==> config.mk <==
export PLATFORM = asap7
export DESIGN_NAME = pmem_arbiter_rr
export DESIGN_NICKNAME = d
export VERILOG_FILES = /design/src/rtl/pmem_arbiter_rr.sv
export SDC_FILE = /design/constraint.sdc
export NUM_CORES = 1
export LEC_CHECK = 0
export ABC_AREA = 1
export ABC_CLOCK_PERIOD_IN_PS = 2010
export BUFFER_PORTS_ARGS = -buffer_cell BUFx2_ASAP7_75t_R
export CORE_AREA = 1 1 47 47.2
export CORNER = BC
export DETAILED_ROUTE_END_ITERATION = 16
export DIE_AREA = 0 0 48 48.2
export SYNTH_ARGS = -nofsm -noshare
export SYNTH_HDL_FRONTEND = slang
export SYNTH_SLANG_ARGS = --single-unit
==> constraint.sdc <==
# times in ps, capacitances in fF
create_clock -name clk -period 2010 [get_ports clk]
set_input_delay 402 -clock clk [delete_from_list [all_inputs] [get_ports clk]]
set_output_delay 402 -clock clk [all_outputs]
set_load 2 [all_outputs]
==> src/rtl/pmem_arbiter_rr.sv <==
// Round-robin arbiter granting one cache miss port at a time onto the physical-memory line port.
// Define PMEM_ARB_FIXED_PRIO_EN for fixed lowest-index-wins priority instead of round-robin.
module pmem_arbiter_rr #(
    parameter  int unsigned NUM_PORTS = 2,
    parameter  int unsigned ADDR_W    = 32,
    parameter  int unsigned LINE_W    = 256,
    localparam int unsigned PTR_W     = (NUM_PORTS > 1) ? $clog2(NUM_PORTS) : 1
) (
    input  logic                        clk,
    input  logic                        rst,
    input  logic [NUM_PORTS-1:0]        req_read,
    input  logic [NUM_PORTS-1:0]        req_write,
    input  logic [NUM_PORTS*ADDR_W-1:0] req_addr,
    input  logic [NUM_PORTS*LINE_W-1:0] req_wdata,
    output logic [NUM_PORTS-1:0]        req_resp,
    output logic [LINE_W-1:0]           req_rdata,
    output logic                        mem_read,
    output logic                        mem_write,
    output logic [ADDR_W-1:0]           mem_addr,
    output logic [LINE_W-1:0]           mem_wdata,
    input  logic                        mem_resp,
    input  logic [LINE_W-1:0]           mem_rdata,
    output logic [PTR_W-1:0]            grant_id,
    output logic                        busy
);

    localparam logic [PTR_W:0]   NUM_P = (PTR_W+1)'(NUM_PORTS);
    localparam logic [PTR_W-1:0] LAST  = PTR_W'(NUM_PORTS - 1);

    typedef enum logic {
        S_IDLE = 1'b0,
        S_BUSY = 1'b1
    } state_e;

    state_e             state_q, state_d;
    logic [PTR_W-1:0]   rr_ptr_q, rr_ptr_d;
    logic [PTR_W-1:0]   grant_q, grant_d;
    logic               mem_read_q, mem_read_d;
    logic               mem_write_q, mem_write_d;
    logic [ADDR_W-1:0]  mem_addr_q, mem_addr_d;
    logic [LINE_W-1:0]  mem_wdata_q, mem_wdata_d;

    logic [NUM_PORTS-1:0] req_any;
    logic [PTR_W-1:0]     scan_base;
    logic [PTR_W:0]       cand;
    logic                 win_found;
    logic [PTR_W-1:0]     win_idx;
    logic [PTR_W-1:0]     win_next;

    assign req_any = req_read | req_write;

`ifdef PMEM_ARB_FIXED_PRIO_EN
    assign scan_base = '0;
`else
    assign scan_base = rr_ptr_q;
`endif

    // Pick the first requesting port starting at scan_base, wrapping modulo NUM_PORTS.
    always_comb begin
        win_found = 1'b0;
        win_idx   = '0;
        cand      = '0;
        for (int unsigned i = 0; i < NUM_PORTS; i++) begin
            cand = {1'b0, scan_base} + (PTR_W+1)'(i);
            if (cand >= NUM_P) begin
                cand = cand - NUM_P;
            end
            if (!win_found && req_any[cand[PTR_W-1:0]]) begin
                win_found = 1'b1;
                win_idx   = cand[PTR_W-1:0];
            end
        end
    end

    assign win_next = (win_idx == LAST) ? '0 : win_idx + PTR_W'(1);

    // State and datapath registers.
    always_ff @(posedge clk or posedge rst) begin
        if (rst) begin
            state_q     <= S_IDLE;
            rr_ptr_q    <= '0;
            grant_q     <= '0;
            mem_read_q  <= 1'b0;
            mem_write_q <= 1'b0;
            mem_addr_q  <= '0;
            mem_wdata_q <= '0;
        end else begin
            state_q     <= state_d;
            rr_ptr_q    <= rr_ptr_d;
            grant_q     <= grant_d;
            mem_read_q  <= mem_read_d;
            mem_write_q <= mem_write_d;
            mem_addr_q  <= mem_addr_d;
            mem_wdata_q <= mem_wdata_d;
        end
    end

    // Next state: latch the winner in IDLE, clear everything back to zero on completion.
    always_comb begin
        state_d     = state_q;
        rr_ptr_d    = rr_ptr_q;
        grant_d     = grant_q;
        mem_read_d  = mem_read_q;
        mem_write_d = mem_write_q;
        mem_addr_d  = mem_addr_q;
        mem_wdata_d = mem_wdata_q;
        case (state_q)
            S_IDLE: begin
                if (win_found) begin
                    state_d     = S_BUSY;
                    grant_d     = win_idx;
`ifdef PMEM_ARB_FIXED_PRIO_EN
                    rr_ptr_d    = '0;
`else
                    rr_ptr_d    = win_next;
`endif
                    mem_write_d = req_write[win_idx];
                    mem_read_d  = req_read[win_idx] & ~req_write[win_idx];
                    mem_addr_d  = req_addr[win_idx*ADDR_W +: ADDR_W];
                    mem_wdata_d = req_wdata[win_idx*LINE_W +: LINE_W];
                end
            end
            S_BUSY: begin
                if (mem_resp) begin
                    state_d     = S_IDLE;
                    grant_d     = '0;
                    mem_read_d  = 1'b0;
                    mem_write_d = 1'b0;
                    mem_addr_d  = '0;
                    mem_wdata_d = '0;
                end
            end
            default: begin
                state_d = S_IDLE;
            end
        endcase
    end

    // Completion is forwarded combinationally to the granted port only.
    always_comb begin
        req_resp  = '0;
        req_rdata = '0;
        if ((state_q == S_BUSY) && mem_resp) begin
            req_resp[grant_q] = 1'b1;
            req_rdata         = mem_rdata;
        end
    end

    assign mem_read  = mem_read_q;
    assign mem_write = mem_write_q;
    assign mem_addr  = mem_addr_q;
    assign mem_wdata = mem_wdata_q;
    assign grant_id  = grant_q;
    assign busy      = (state_q == S_BUSY);

endmodule
==> results.md, run 1 <==
* Post-Syn Area per Cell at 0.1311 sq um
* Fin Hold WS at 49.46 ps
* Row cnt at 170
* Routed vias/inst at around 6.8
* Maximum clock rate at about 0.9 GHz
* Die ar. at between 2000 and 2500 sq um
* Area grow syn2layout at 43.01%
* DIE HEIGHT at 48.20 microns
* M4 wire len at ~3400 microns
* First-iteration detailed-routing DRC count at roughly 420
* Nature of the critical path startpoint: input port
* Cells after Synth at about 2200
* Min Tclk post-route at 1087 ps
* Largest net degree at the start of global routing at 150
* Worst-Margin Slew at 356.5 ps
* PD cells at about 4300 nW/um^2
* CTS tree: built
* Placed Area at between 400 and 500 sq um
* Final-layout fill cell count at approximately 8900
* Register area share after synthesis at 0.3838
* Initial Util at 0.1372
* Hold_buf cts at 0
* Final worst-path cycle share at 0.5408
* Leakage Power at roughly 200 nW
* WL/cell at between 4 and 5 microns
* Final ANT Viol Nets at 0
* RSZ-0062 raised after global routing: no
* Clk sinks at ~300
* Fin. max-slew vios at 63
* Setup Viol. Count Final at 0
* Netlist cell types at 21
* Post-detail-place hpwl at around 15000 microns
* Clock Latency Late Sink at 68 ps
* Worst EP required at between 1500 and 2000 ps
* Post-CTS Setup Bufs at 0
* CP Capture Type: output pin
* DRC errors left at 0
* Clk_skew at 6.297 ps
* CTS Buffer Depth at 3
* Critical path peak fanout at 149
* Number of max-cap violations at 0
* Area of the mapped netlist at between 200 and 300 sq um
* Post-CTS resize count at 0
* Slew HR at -0.1142
* Status: finished, violations left
* M2 wire length at around 5400 microns
* Post-route cell area at 413.9 sq um
* Tot GR Track Use at 0.08612
* Gr ovfl total at 0
* H-tree depth at 1
* Arr. time, crit path at between 600 and 700 ps
* Yosys warning total at 1
* Clk pin slew, worst setup/hold paths at around 12 ps
* DR pass1 iterations at 4
* Std-Cell Core Area at 2109 sq um
* WS Path Type: input port to output pin
* Antenna cells at 0
* Worst vdd rail ir drop at between 1 and 1.5 mV
* DIE WIDTH at 48 microns
* Final Hold Viols at 0
* Total wire length at ~17000 microns
* I/O Buffers at between 1000 and 1500
* #FFs+latches synth at roughly 300
* Final net count at 4593
* HP Class: flip-flop to flip-flop
* Share of layout cells above drive strength 1 at 0.4145
* Routed M3 length at roughly 6600 microns
* Top-level I/O count at approximately 1400
* Total vias in the final route at between 20000 and 30000
* Vias in the first global route at 25730
* Final setup TNS at 0 ps
* Failing checks: slew limit
* Root Buffer: BUFx16f
* First-pass GRT wire length at approximately 22000 microns
* RePlAce Congestion at ~0.83
* CTS buffer count at 20
==> metrics by stage <==
stage | utilization | setup slack, ps | std cells | power [mW]
final | 0.1962 | 923.1 | 4194 | 1.760
after global placement | 0.1905 | 957.4 | 4155 | 1.512
after floorplan | - | 1049 | 2499 | 1.187
after detailed placement | 0.1908 | 948.0 | 4157 | 1.517
after CTS | 0.1961 | 947.1 | 4193 | 1.757
after global routing | 0.1962 | 928.4 | 4194 | 1.831
==> logic make-up (layout without fill, tap and decap cells) <==
| kind of cell | after synthesis | count (layout) | share of synthesized area |
|---|---|---|---|
| buf+inv | 482 | 1751 | 0.1043 |
| compound gates | 583 | 583 | 0.2348 |
| simple gates | 848 | 848 | 0.2769 |
| flops | 293 | 293 | 0.3838 |
| other cells | 1 | 293 | 0.0001511 |
==> power breakdown <==
group | leakage (nW) | switching (mW) | internal [mW]
clock | 10.4 | 0.0981 | 0.139
sequential | 33.3 | 0.0307 | 0.366
combinational | 160 | 0.704 | 0.421
==> worst max-delay path, stage by stage <==
cell and delay, ps:
BUFx4 66, BUFx3 74, AND3x1 37, BUFx2 17
==> state kept, by name (all words and copies together), names as in the netlist <==
name / cells
mem_addr: 32
busy: 1
mem_write: 1
grant_id: 1
mem_wdata: 256
mem_read: 1
rr_ptr_q: 1
==> area by class of cell <==
type                    instances  area, sq um  share of cell area
multi-input cells            1431        148.1              0.3578
flip-flops and latches        293        111.1              0.2684
repair buffers               1417        105.2              0.2541
inverters                     298        13.21             0.03192
tie cells                     293        12.82             0.03097
well taps                     426        12.42             0.03002
clock buffers                  23        8.923             0.02156
clock inverters                13        2.172            0.005249
==> routing by layer <==
layer  vias up  share of wire  track usage
M1        9792              -            -
M2       14960           0.31       0.1624
M3        2779           0.38       0.1399
M4         867           0.19      0.07483
M5          24           0.11      0.05269
M6          10         0.0072     0.005927
M7           -         0.0010            0
==> final timing paths <==
| kind | startpoint | end | slack [ps] | cells after the start |
|---|---|---|---|---|
| worst min-delay path | mem_wdata[75]$_DFFE_PP0P_ | mem_wdata[75]$_DFFE_PP0P_ | 49 | 3 |
| min in group asynchronous | rst | mem_wdata[103]$_DFFE_PP0P_ | 350 | 2 |
| worst max register to register | busy$_DFF_PP0_ | mem_wdata[9]$_DFFE_PP0P_ | 1453 | 7 |
| worst max-delay path | mem_resp | req_rdata[154] | 923 | 4 |
| worst min register to register | mem_wdata[75]$_DFFE_PP0P_ | mem_wdata[75]$_DFFE_PP0P_ | 49 | 3 |
| max in group asynchronous | rst | mem_wdata[23]$_DFFE_PP0P_ | 1448 | 4 |
==> cell usage after synthesis <==
cell type / n / share of area
BUFx2: 102 / 0.026
BUFx3: 50 / 0.015
AOI21x1: 2 / 0.00081
NAND2x2: 101 / 0.051
BUFx5: 5 / 0.0020
NOR2x1: 292 / 0.088
NOR2x2: 1 / 0.00050
INVx1: 294 / 0.044
AND2x2: 1 / 0.00030
BUFx6f: 2 / 0.0010
AO21x1: 1 / 0.00030
TIEHIx1: 1 / 0.00015
NAND2x1: 195 / 0.059
BUFx4f: 6 / 0.0024
DFFASRHQNx1: 293 / 0.38
OAI21x1: 579 / 0.23
OA21x2: 1 / 0.00035
BUFx4: 8 / 0.0028
INVx2: 4 / 0.00081
AND3x1: 258 / 0.078
BUFx12f: 11 / 0.010
==> cell usage in the layout (no fill, tap or decap) <==
cell and instances:
NOR2x2 1, INVx3 4, AND2x2 1, INVx4 3, BUFx6f 14, INVx5 4
OA21x2 1, INVx1 293, BUFx12f 2, NAND2x1 195, CKINVDCx8 1, CKINVDCx5p33 1
BUFx4 1, CKINVDCx6p67 1, AOI21x1 2, BUFx8 3, DFFASRHQNx1 293, NOR2x1 292
AND3x1 258, AO21x1 1, BUFx16f 4, OAI21x1 579, INVx2 2, BUFx3 12
CKINVDCx12 1, TIEHIx1 293, INVx6 1, BUFx24 17, NAND2x2 101, BUFx2 1387
(Power assumes the default switching activity.)
==> inputs of run 2 (changes only) <==
Settings changed: ABC_CLOCK_PERIOD_IN_PS 2010 to 1096.
Clock period 2010 ps to 1096 ps, I/O delays scaled along.
==> run 2 against run 1 <==
Effect of this change:
- the flow still finishes with violations (slew limit)
- global-route usage about the same
- clock power up 87%
- via count up 1.4%
- clock-buffer cell count up 1
- register-to-register slack worse by 790 ps
- combinational power up 81%
- first-iteration DRC count up 34%
==> results.md, run 2 (synthesis results as in run 1) <==
* Hold_buf cts at 0 (unchanged)
* Nature of the critical path startpoint: input port
* Row cnt at 170 (unchanged)
* PD cells at 7759 nW/um^2 (+82%)
* Die ar. at 2314 sq um (unchanged)
* Final setup TNS at 0 ps (unchanged)
* RSZ-0062 raised after global routing: no
* Worst-Margin Slew at 330.0 ps (-26.51 ps)
* Gr ovfl total at 0 (unchanged)
* Most frequent cells in the layout: BUFx2 (1387), OAI21x1 (579), INVx1 (293), DFFASRHQNx1 (293), TIEHIx1 (293)
* Most common cell after layout, fill and taps aside: BUFx2
* Post-detail-place hpwl at 15230 microns (+0.71%)
* Std-Cell Core Area at 2109 sq um (unchanged)
* Tot GR Track Use at 0.08655 (+0.0004315)
* Worst EP required at 877 ps (-731 ps)
* Arr. time, crit path at 496 ps (-189 ps)
* DP Worst Slack at 410.3 ps (-537.7 ps)
* HP Class: flip-flop to flip-flop
* CTS tree: built
* Fin Hold WS at 49.34 ps (-0.1167 ps)
* Maximum clock rate at between 1 and 1.5 GHz
* Status: finished, violations left
* Fin. max-slew vios at 44 (-30%)
* DIE WIDTH at 48 microns (unchanged)
* Clk pin slew, worst setup/hold paths at 12 ps (about the same)
* Total vias in the final route at 28810 (+1.4%)
* Vias in the first global route at 26040 (+1.2%)
* I/O Buffers at 1388 (unchanged)
* Placed Area at 402.6 sq um (about the same)
* Critical path peak fanout at 107 (-28%)
* Leakage Power at 205.0 nW (+0.56%)
* CP cell instances: BUFx4 -> BUFx3 -> AND3x1 -> BUFx2
* Share of layout cells above drive strength 1 at 0.4155 (+0.0009308)
* Sw Ratio at 0.4750 (+0.001623)
* R2r setup slk at 664 ps (-789 ps)
* Final ANT Viol Nets at 0 (unchanged)
* Slack of the critical path at 380.8 ps (-542.3 ps)
* Final Hold Viols at 0 (unchanged)
* Area grow syn2layout at 43.45%
* Clock power share at 0.138 (+0.003)
* Number of max-cap violations at 0 (unchanged)
* Hold Crit Endpoint: mem_wdata[42]$_DFFE_PP0P_
* WS Path Type: input port to output pin
* Clk sinks at 293 (unchanged)
* Largest net degree at the start of global routing at 116 (-23%)
* Root Buffer: BUFx16f
* DIE HEIGHT at 48.20 microns (unchanged)
* Clk_skew at 7.216 ps (+0.9187 ps)
* Internal at 1.691 mW (+82%)
* Hold path depth at 3 (unchanged)
* CTS buffer count at 20 (unchanged)
* CP peak stage delay at 67 ps (-8 ps)
* Slowest cell on crit path: BUFx3
* Psw at 1.530 mW (+84%)
* DRC errors left at 0 (unchanged)
* Largest delay share family, worst path: buffers and inverters
* H-tree depth at 1 (unchanged)
* Initial Util at 0.1372 (unchanged)
* First-pass GRT wire length at 22450 microns (+0.70%)
* WL/cell at 4.161 microns (+0.37%)
* Buffers & Inverters on Critical Path at 3 (unchanged)
* RePlAce Congestion at 0.8867 (+6.3%)
* Top-level I/O count at 1389 (unchanged)
* Tot Pwr at 3.221 mW (+83%)
* Setup Viol. Count Final at 0 (unchanged)
* Min Tclk post-route at 715.2 ps
* Max FFs per register at 256 (unchanged)
* Antenna cells at 0 (unchanged)
* Failing checks: slew limit
* Slew HR at -0.03135 (+0.08284)
* Worst vdd rail ir drop at 2.071 mV (+68%)
* Clock Latency Late Sink at 72 ps (+4 ps)
* Final net count at 4600 (+0.15%)
* Seq pwr share at 0.226 (about the same)
* Reg2reg path depth at 7 (unchanged)
* CP Capture Type: output pin
* Hold path startpoint: mem_wdata[42]$_DFFE_PP0P_
* FF-to-FF End: mem_wdata[41]$_DFFE_PP0P_
* Post-route cell area at 415.1 sq um (+0.30%)
* Post-CTS resize count at 0 (unchanged)
* Post-CTS Setup Bufs at 0 (unchanged)
* Total wire length at 17480 microns (+0.51%)
* Routed vias/inst at 6.860 (+1.2%)
* Final worst-path cycle share at 0.6526
* DR pass1 iterations at 5 (+1)
* Reg2reg start: rr_ptr_q$_DFFE_PP0P_
* CTS Buffer Depth at 3 (unchanged)
* First-iteration detailed-routing DRC count at 561 (+34%)
* Gate power share at 0.636 (-0.004)
-- run 2: area by class of cell --
| class | instances | area, sq um |
|---|---|---|
| multi-input combinational | 1431 | 148.1 |
| fill | 8921 | 1694 |
| tap | 426 | 12.42 |
| timing repair buffer | 1424 | 106.2 |
| sequential | 293 | 111.1 |
| tie | 293 | 12.82 |
| clock inverter | 11 | 2.056 |
| inverter | 298 | 13.21 |
| clock buffer | 24 | 9.215 |
-- run 2: metal layers --
layer | wire, microns | track usage | vias to the layer above
M1 | - | - | 9805
M7 | 112 | 0.004381 | -
M4 | 3561 | 0.07940 | 874
M5 | 1960 | 0.05572 | 44
M2 | 5296 | 0.1615 | 15140
M6 | 90 | 0.003943 | 26
M3 | 6456 | 0.1353 | 2930
-- run 2: worst max-delay path by stage --
stage | start | cells past startpoint | slack (ps) | to
5_1_grt | mem_resp | 4 | 379 | req_rdata[76]
6_report | mem_resp | 4 | 381 | req_rdata[14]
2_1_floorplan | rst | 1 | 317 | busy$_DFF_PP0_
3_5_place_dp | mem_resp | 4 | 410 | req_rdata[76]
4_1_cts | mem_resp | 4 | 412 | req_rdata[76]
3_3_place_gp | req_write[1] | 8 | 399 | mem_wdata[182]$_DFFE_PP0P_
-- run 2: per-stage QoR --
step	cells	utilization
2_1_floorplan	2499	-
3_3_place_gp	4160	0.1907
3_5_place_dp	4161	0.1909
4_1_cts	4196	0.1962
5_1_grt	4200	0.1968
6_report	4200	0.1968
-- run 2: power by group through the flow --
| stage | logic [mW] | registers [mW] | clock network, mW |
|---|---|---|---|
| 2_1_floorplan | 1.43 | 0.743 | 0 |
| 6_report | 2.05 | 0.728 | 0.443 |
| 3_3_place_gp | 2.04 | 0.737 | 0 |
| 3_5_place_dp | 2.05 | 0.739 | 0 |
| 5_1_grt | 2.15 | 0.735 | 0.461 |
| 4_1_cts | 2.06 | 0.729 | 0.448 |
-- run 2: worst min-delay path: cells and delay by family (launching register included) --
kind | cells | cell delay, ps
simple gates | 1 | 10
flops | 1 | 38
buf+inv | 1 | 8
compound gates | 1 | 6
==> inputs of run 3 (changes only) <==
Settings changed: ABC_AREA 1 to 0, ABC_CLOCK_PERIOD_IN_PS 1096 to 640.
Clock period 1096 ps to 640 ps, I/O delays scaled along.
==> run 3 against run 2 <==
Effect of this change:
- the flow now finishes without violations
- sequential share of layout area grew 0.68 points
- area after synthesis shrank 0.59%
- clock power grew 65%
- combinational power grew 51%
- register-to-register slack lost 490 ps
- clock-buffer cell count grew 2
- worst hold slack lost 6.4 ps
- final cell count grew 0.29%
- first-iteration DRC count grew 91%
- final area shrank 2.5%
- non-clock buffer count grew 19
- largest power group unchanged
- highest routed layer unchanged
==> results.md, run 3 <==
* Clk_skew at 7.949 ps (+0.7331 ps)
* Post-Syn Area per Cell at 0.1234 sq um (-5.9%)
* H-tree depth at 1 (unchanged)
* Fin Hold WS at 42.97 ps (-6.368 ps)
* Slew HR at 0.02666 (+0.05801)
* Clk pin slew, worst setup/hold paths at 15 ps (+3 ps)
* Top_reg_cell synth: DFFASRHQNx1
* Clock power share at 0.146 (+0.008)
* Final worst-path cycle share at 0.7326
* Total wire length at 21210 microns (+21%)
* Maximum clock rate at ~2.1 GHz
* WS Path Type: flip-flop to flip-flop
* Post-detail-place hpwl at 17780 microns (+17%)
* DIE WIDTH at 48 microns (unchanged)
* Top-level I/O count at 1389 (unchanged)
* Setup Viol. Count Final at 0 (unchanged)
* Die ar. at 2314 sq um (unchanged)
* R2r setup slk at 171 ps (-493 ps)
* Share of layout cells above drive strength 1 at 0.4641 (+0.04860)
* Max FFs per register at 256 (unchanged)
* Initial Util at 0.1364 (-0.0008088)
* Antenna cells at 0 (unchanged)
* Register area share after synthesis at 0.3861 (+0.002276)
* Seq pwr share at 0.236 (+0.010)
* PD cells at 12390 nW/um^2 (+60%)
* Arr. time, crit path at 518 ps (+22 ps)
* Internal at 2.905 mW (+72%)
* Area of the mapped netlist at 287.7 sq um (-0.59%)
* Yosys warning total at 1 (unchanged)
* RePlAce Congestion at 1.016 (+15%)
* Reg2reg path depth at 5 (-2)
* CP Capture Type: flip-flop
* Final setup TNS at 0 ps (unchanged)
* DRC errors left at 0 (unchanged)
* Area grow syn2layout at 40.70%
* WL/cell at 5.036 microns (+21%)
* DR pass1 iterations at 4 (-1)
* Netlist cell types at 25 (+19%)
* Post-CTS Setup Bufs at 0 (unchanged)
* Synth top area share at 0.3861 (+0.002276)
* Synthesized-area fraction occupied by and/or/nand/nor cells at 0.4751 (+0.1982)
* Number of max-cap violations at 0 (unchanged)
* Worst vdd rail ir drop at 3.547 mV (+71%)
* CTS Buffer Depth at 3 (unchanged)
* Final ANT Viol Nets at 0 (unchanged)
* CTS tree: built
* Worst EP required at 689 ps (-188 ps)
* RSZ-0062 raised after global routing: no
* Min Tclk post-route at around 470 ps
* Multi-input logic area at 137.9 sq um (-6.9%)
* Gr ovfl total at 0 (unchanged)
* Hold path depth at 1 (-2)
* Final-layout fill cell count at 9033 (+1.3%)
* Compound-Gate Fraction of Synth Area at 0.003953 (-0.2309)
* First-iteration detailed-routing DRC count at 1069 (+91%)
* Hold_buf cts at 0 (unchanged)
* FF-to-FF End: mem_wdata[52]$_DFFE_PP0P_
* Clk sinks at 293 (unchanged)
* Fin. max-slew vios at 0 (-100%)
* First-pass GRT wire length at 26760 microns (+19%)
* Std-Cell Core Area at 2109 sq um (unchanged)
* Row cnt at 170 (unchanged)
* Critical path peak fanout at 105 (-1.9%)
* CTS buffer count at 18 (-10%)
* Psw at 2.109 mW (+38%)
* HP Class: flip-flop to flip-flop
* Routed vias/inst at 7.887 (+15%)
* Leakage Power at 237.4 nW (+16%)
* Adder-cell area share of the yosys netlist at 0 (unchanged)
* Final Hold Viols at 0 (unchanged)
* Most frequent cell after synthesis: AND4x1
* Synth top area cells: DFFASRHQNx1 (39%), AND4x1 (20%), AND3x1 (17%)
* Most frequent cells in the layout: BUFx2 (1389), AND4x1 (576), AND3x1 (547), INVx1 (294)
* Gate power share at 0.618 (-0.018)
* Reg2reg start: busy$_DFF_PP0_
* Synth top cells by count: AND4x1 (576), AND3x1 (547), INVx1 (295)
* Tot GR Track Use at 0.1041 (+0.01756)
* Status: completed
* Main combinational cell family by area after synthesis: simple AND/OR/NAND/NOR gates
* Worst-Margin Slew at 311.5 ps (-18.56 ps)
* Final net count at 4613 (+0.28%)
* Critical Path Source: busy$_DFF_PP0_
* Cells after Synth at 2332 (+5.7%)
* I/O Buffers at 1388 (unchanged)
* DIE HEIGHT at 48.20 microns (unchanged)
* Register area at 111.1 sq um (unchanged)
* Post-synthesis xor/xnor area fraction at 0 (unchanged)
* Post-CTS resize count at 0 (unchanged)
* Root Buffer: BUFx16f
* Clock Latency Late Sink at 67 ps (-5 ps)
* Worst Setup EP: mem_wdata[52]$_DFFE_PP0P_
* Total vias in the final route at 33220 (+15%)
* Post-synth ARST share at 1.000 (unchanged)
* Largest net degree at the start of global routing at 147 (+27%)
* Nature of the critical path startpoint: flip-flop
* Sw Ratio at 0.4206 (-0.05440)
* Vias in the first global route at 28990 (+11%)
* #FFs+latches synth at 293 (unchanged)
* Biggest area consumer among synthesized cells: DFFASRHQNx1
* Most common cell after layout, fill and taps aside: BUFx2
-- run 3: worst max-delay path, stage by stage, from the launching register on --
cell	delay, ps
DFFASRHQNx1	72
BUFx6f	27
BUFx16f	34
BUFx6f	43
AND4x1	57
OR3x2	16
-- run 3: kinds of logic (layout without fill, tap and decap cells) --
kind of cell	after synthesis	count (layout)
AOI/OAI and AO/OA	9	9
buffers and inverters	609	1771
DFF	293	293
other	1	293
and+or+nand+nor	1420	1420
-- run 3: power groups by stage --
stage / logic [mW] / registers, mW / clock network (mW)
floorplan: 2.28 / 1.19 / 0
finish: 3.10 / 1.18 / 0.732
global placement: 3.07 / 1.20 / 0
CTS: 3.08 / 1.19 / 0.741
detailed placement: 3.07 / 1.20 / 0
global route: 3.21 / 1.19 / 0.762
-- run 3: how the worst min path moves through the flow --
stage                            end  slack (ps)                   from
4_1_cts        mem_write$_DFFE_PP0P_          43  mem_write$_DFFE_PP0P_
3_5_place_dp   mem_write$_DFFE_PP0P_          43  mem_write$_DFFE_PP0P_
6_report       mem_write$_DFFE_PP0P_          43  mem_write$_DFFE_PP0P_
3_3_place_gp   mem_write$_DFFE_PP0P_          43  mem_write$_DFFE_PP0P_
2_1_floorplan  mem_write$_DFFE_PP0P_          41  mem_write$_DFFE_PP0P_
5_1_grt        mem_write$_DFFE_PP0P_          44  mem_write$_DFFE_PP0P_
-- run 3: layer usage --
metal	wire length (microns)	track usage	vias up
M1	-	-	10990
M5	2517	0.07176	20
M7	61	0.001857	-
M3	8970	0.1889	3695
M2	5746	0.1738	17510
M4	3898	0.08460	998
M6	16	0	10
-- run 3: per-stage QoR --
stage / util / instance area [sq um] / setup slack [ps] / power (mW) / std cells
after detailed placement: 0.1870 / 394.3 / 192.9 / 4.274 / 4179
final: 0.1919 / 404.8 / 171.1 / 5.014 / 4212
after floorplan: - / 300.5 / 236.3 / 3.474 / 2624
after CTS: 0.1917 / 404.4 / 170.6 / 5.010 / 4211
after global placement: 0.1868 / 394.0 / 187.6 / 4.273 / 4178
after global routing: 0.1919 / 404.8 / 160.8 / 5.170 / 4212
-- run 3: area by class of cell --
class | instances | area share
inverter | 296 | 0.03231
tie | 293 | 0.03166
clock buffer | 26 | 0.02276
tap | 426 | 0.03069
multi-input combinational | 1429 | 0.3406
timing repair buffer | 1443 | 0.2654
clock inverter | 6 | 0.002197
sequential | 293 | 0.2744
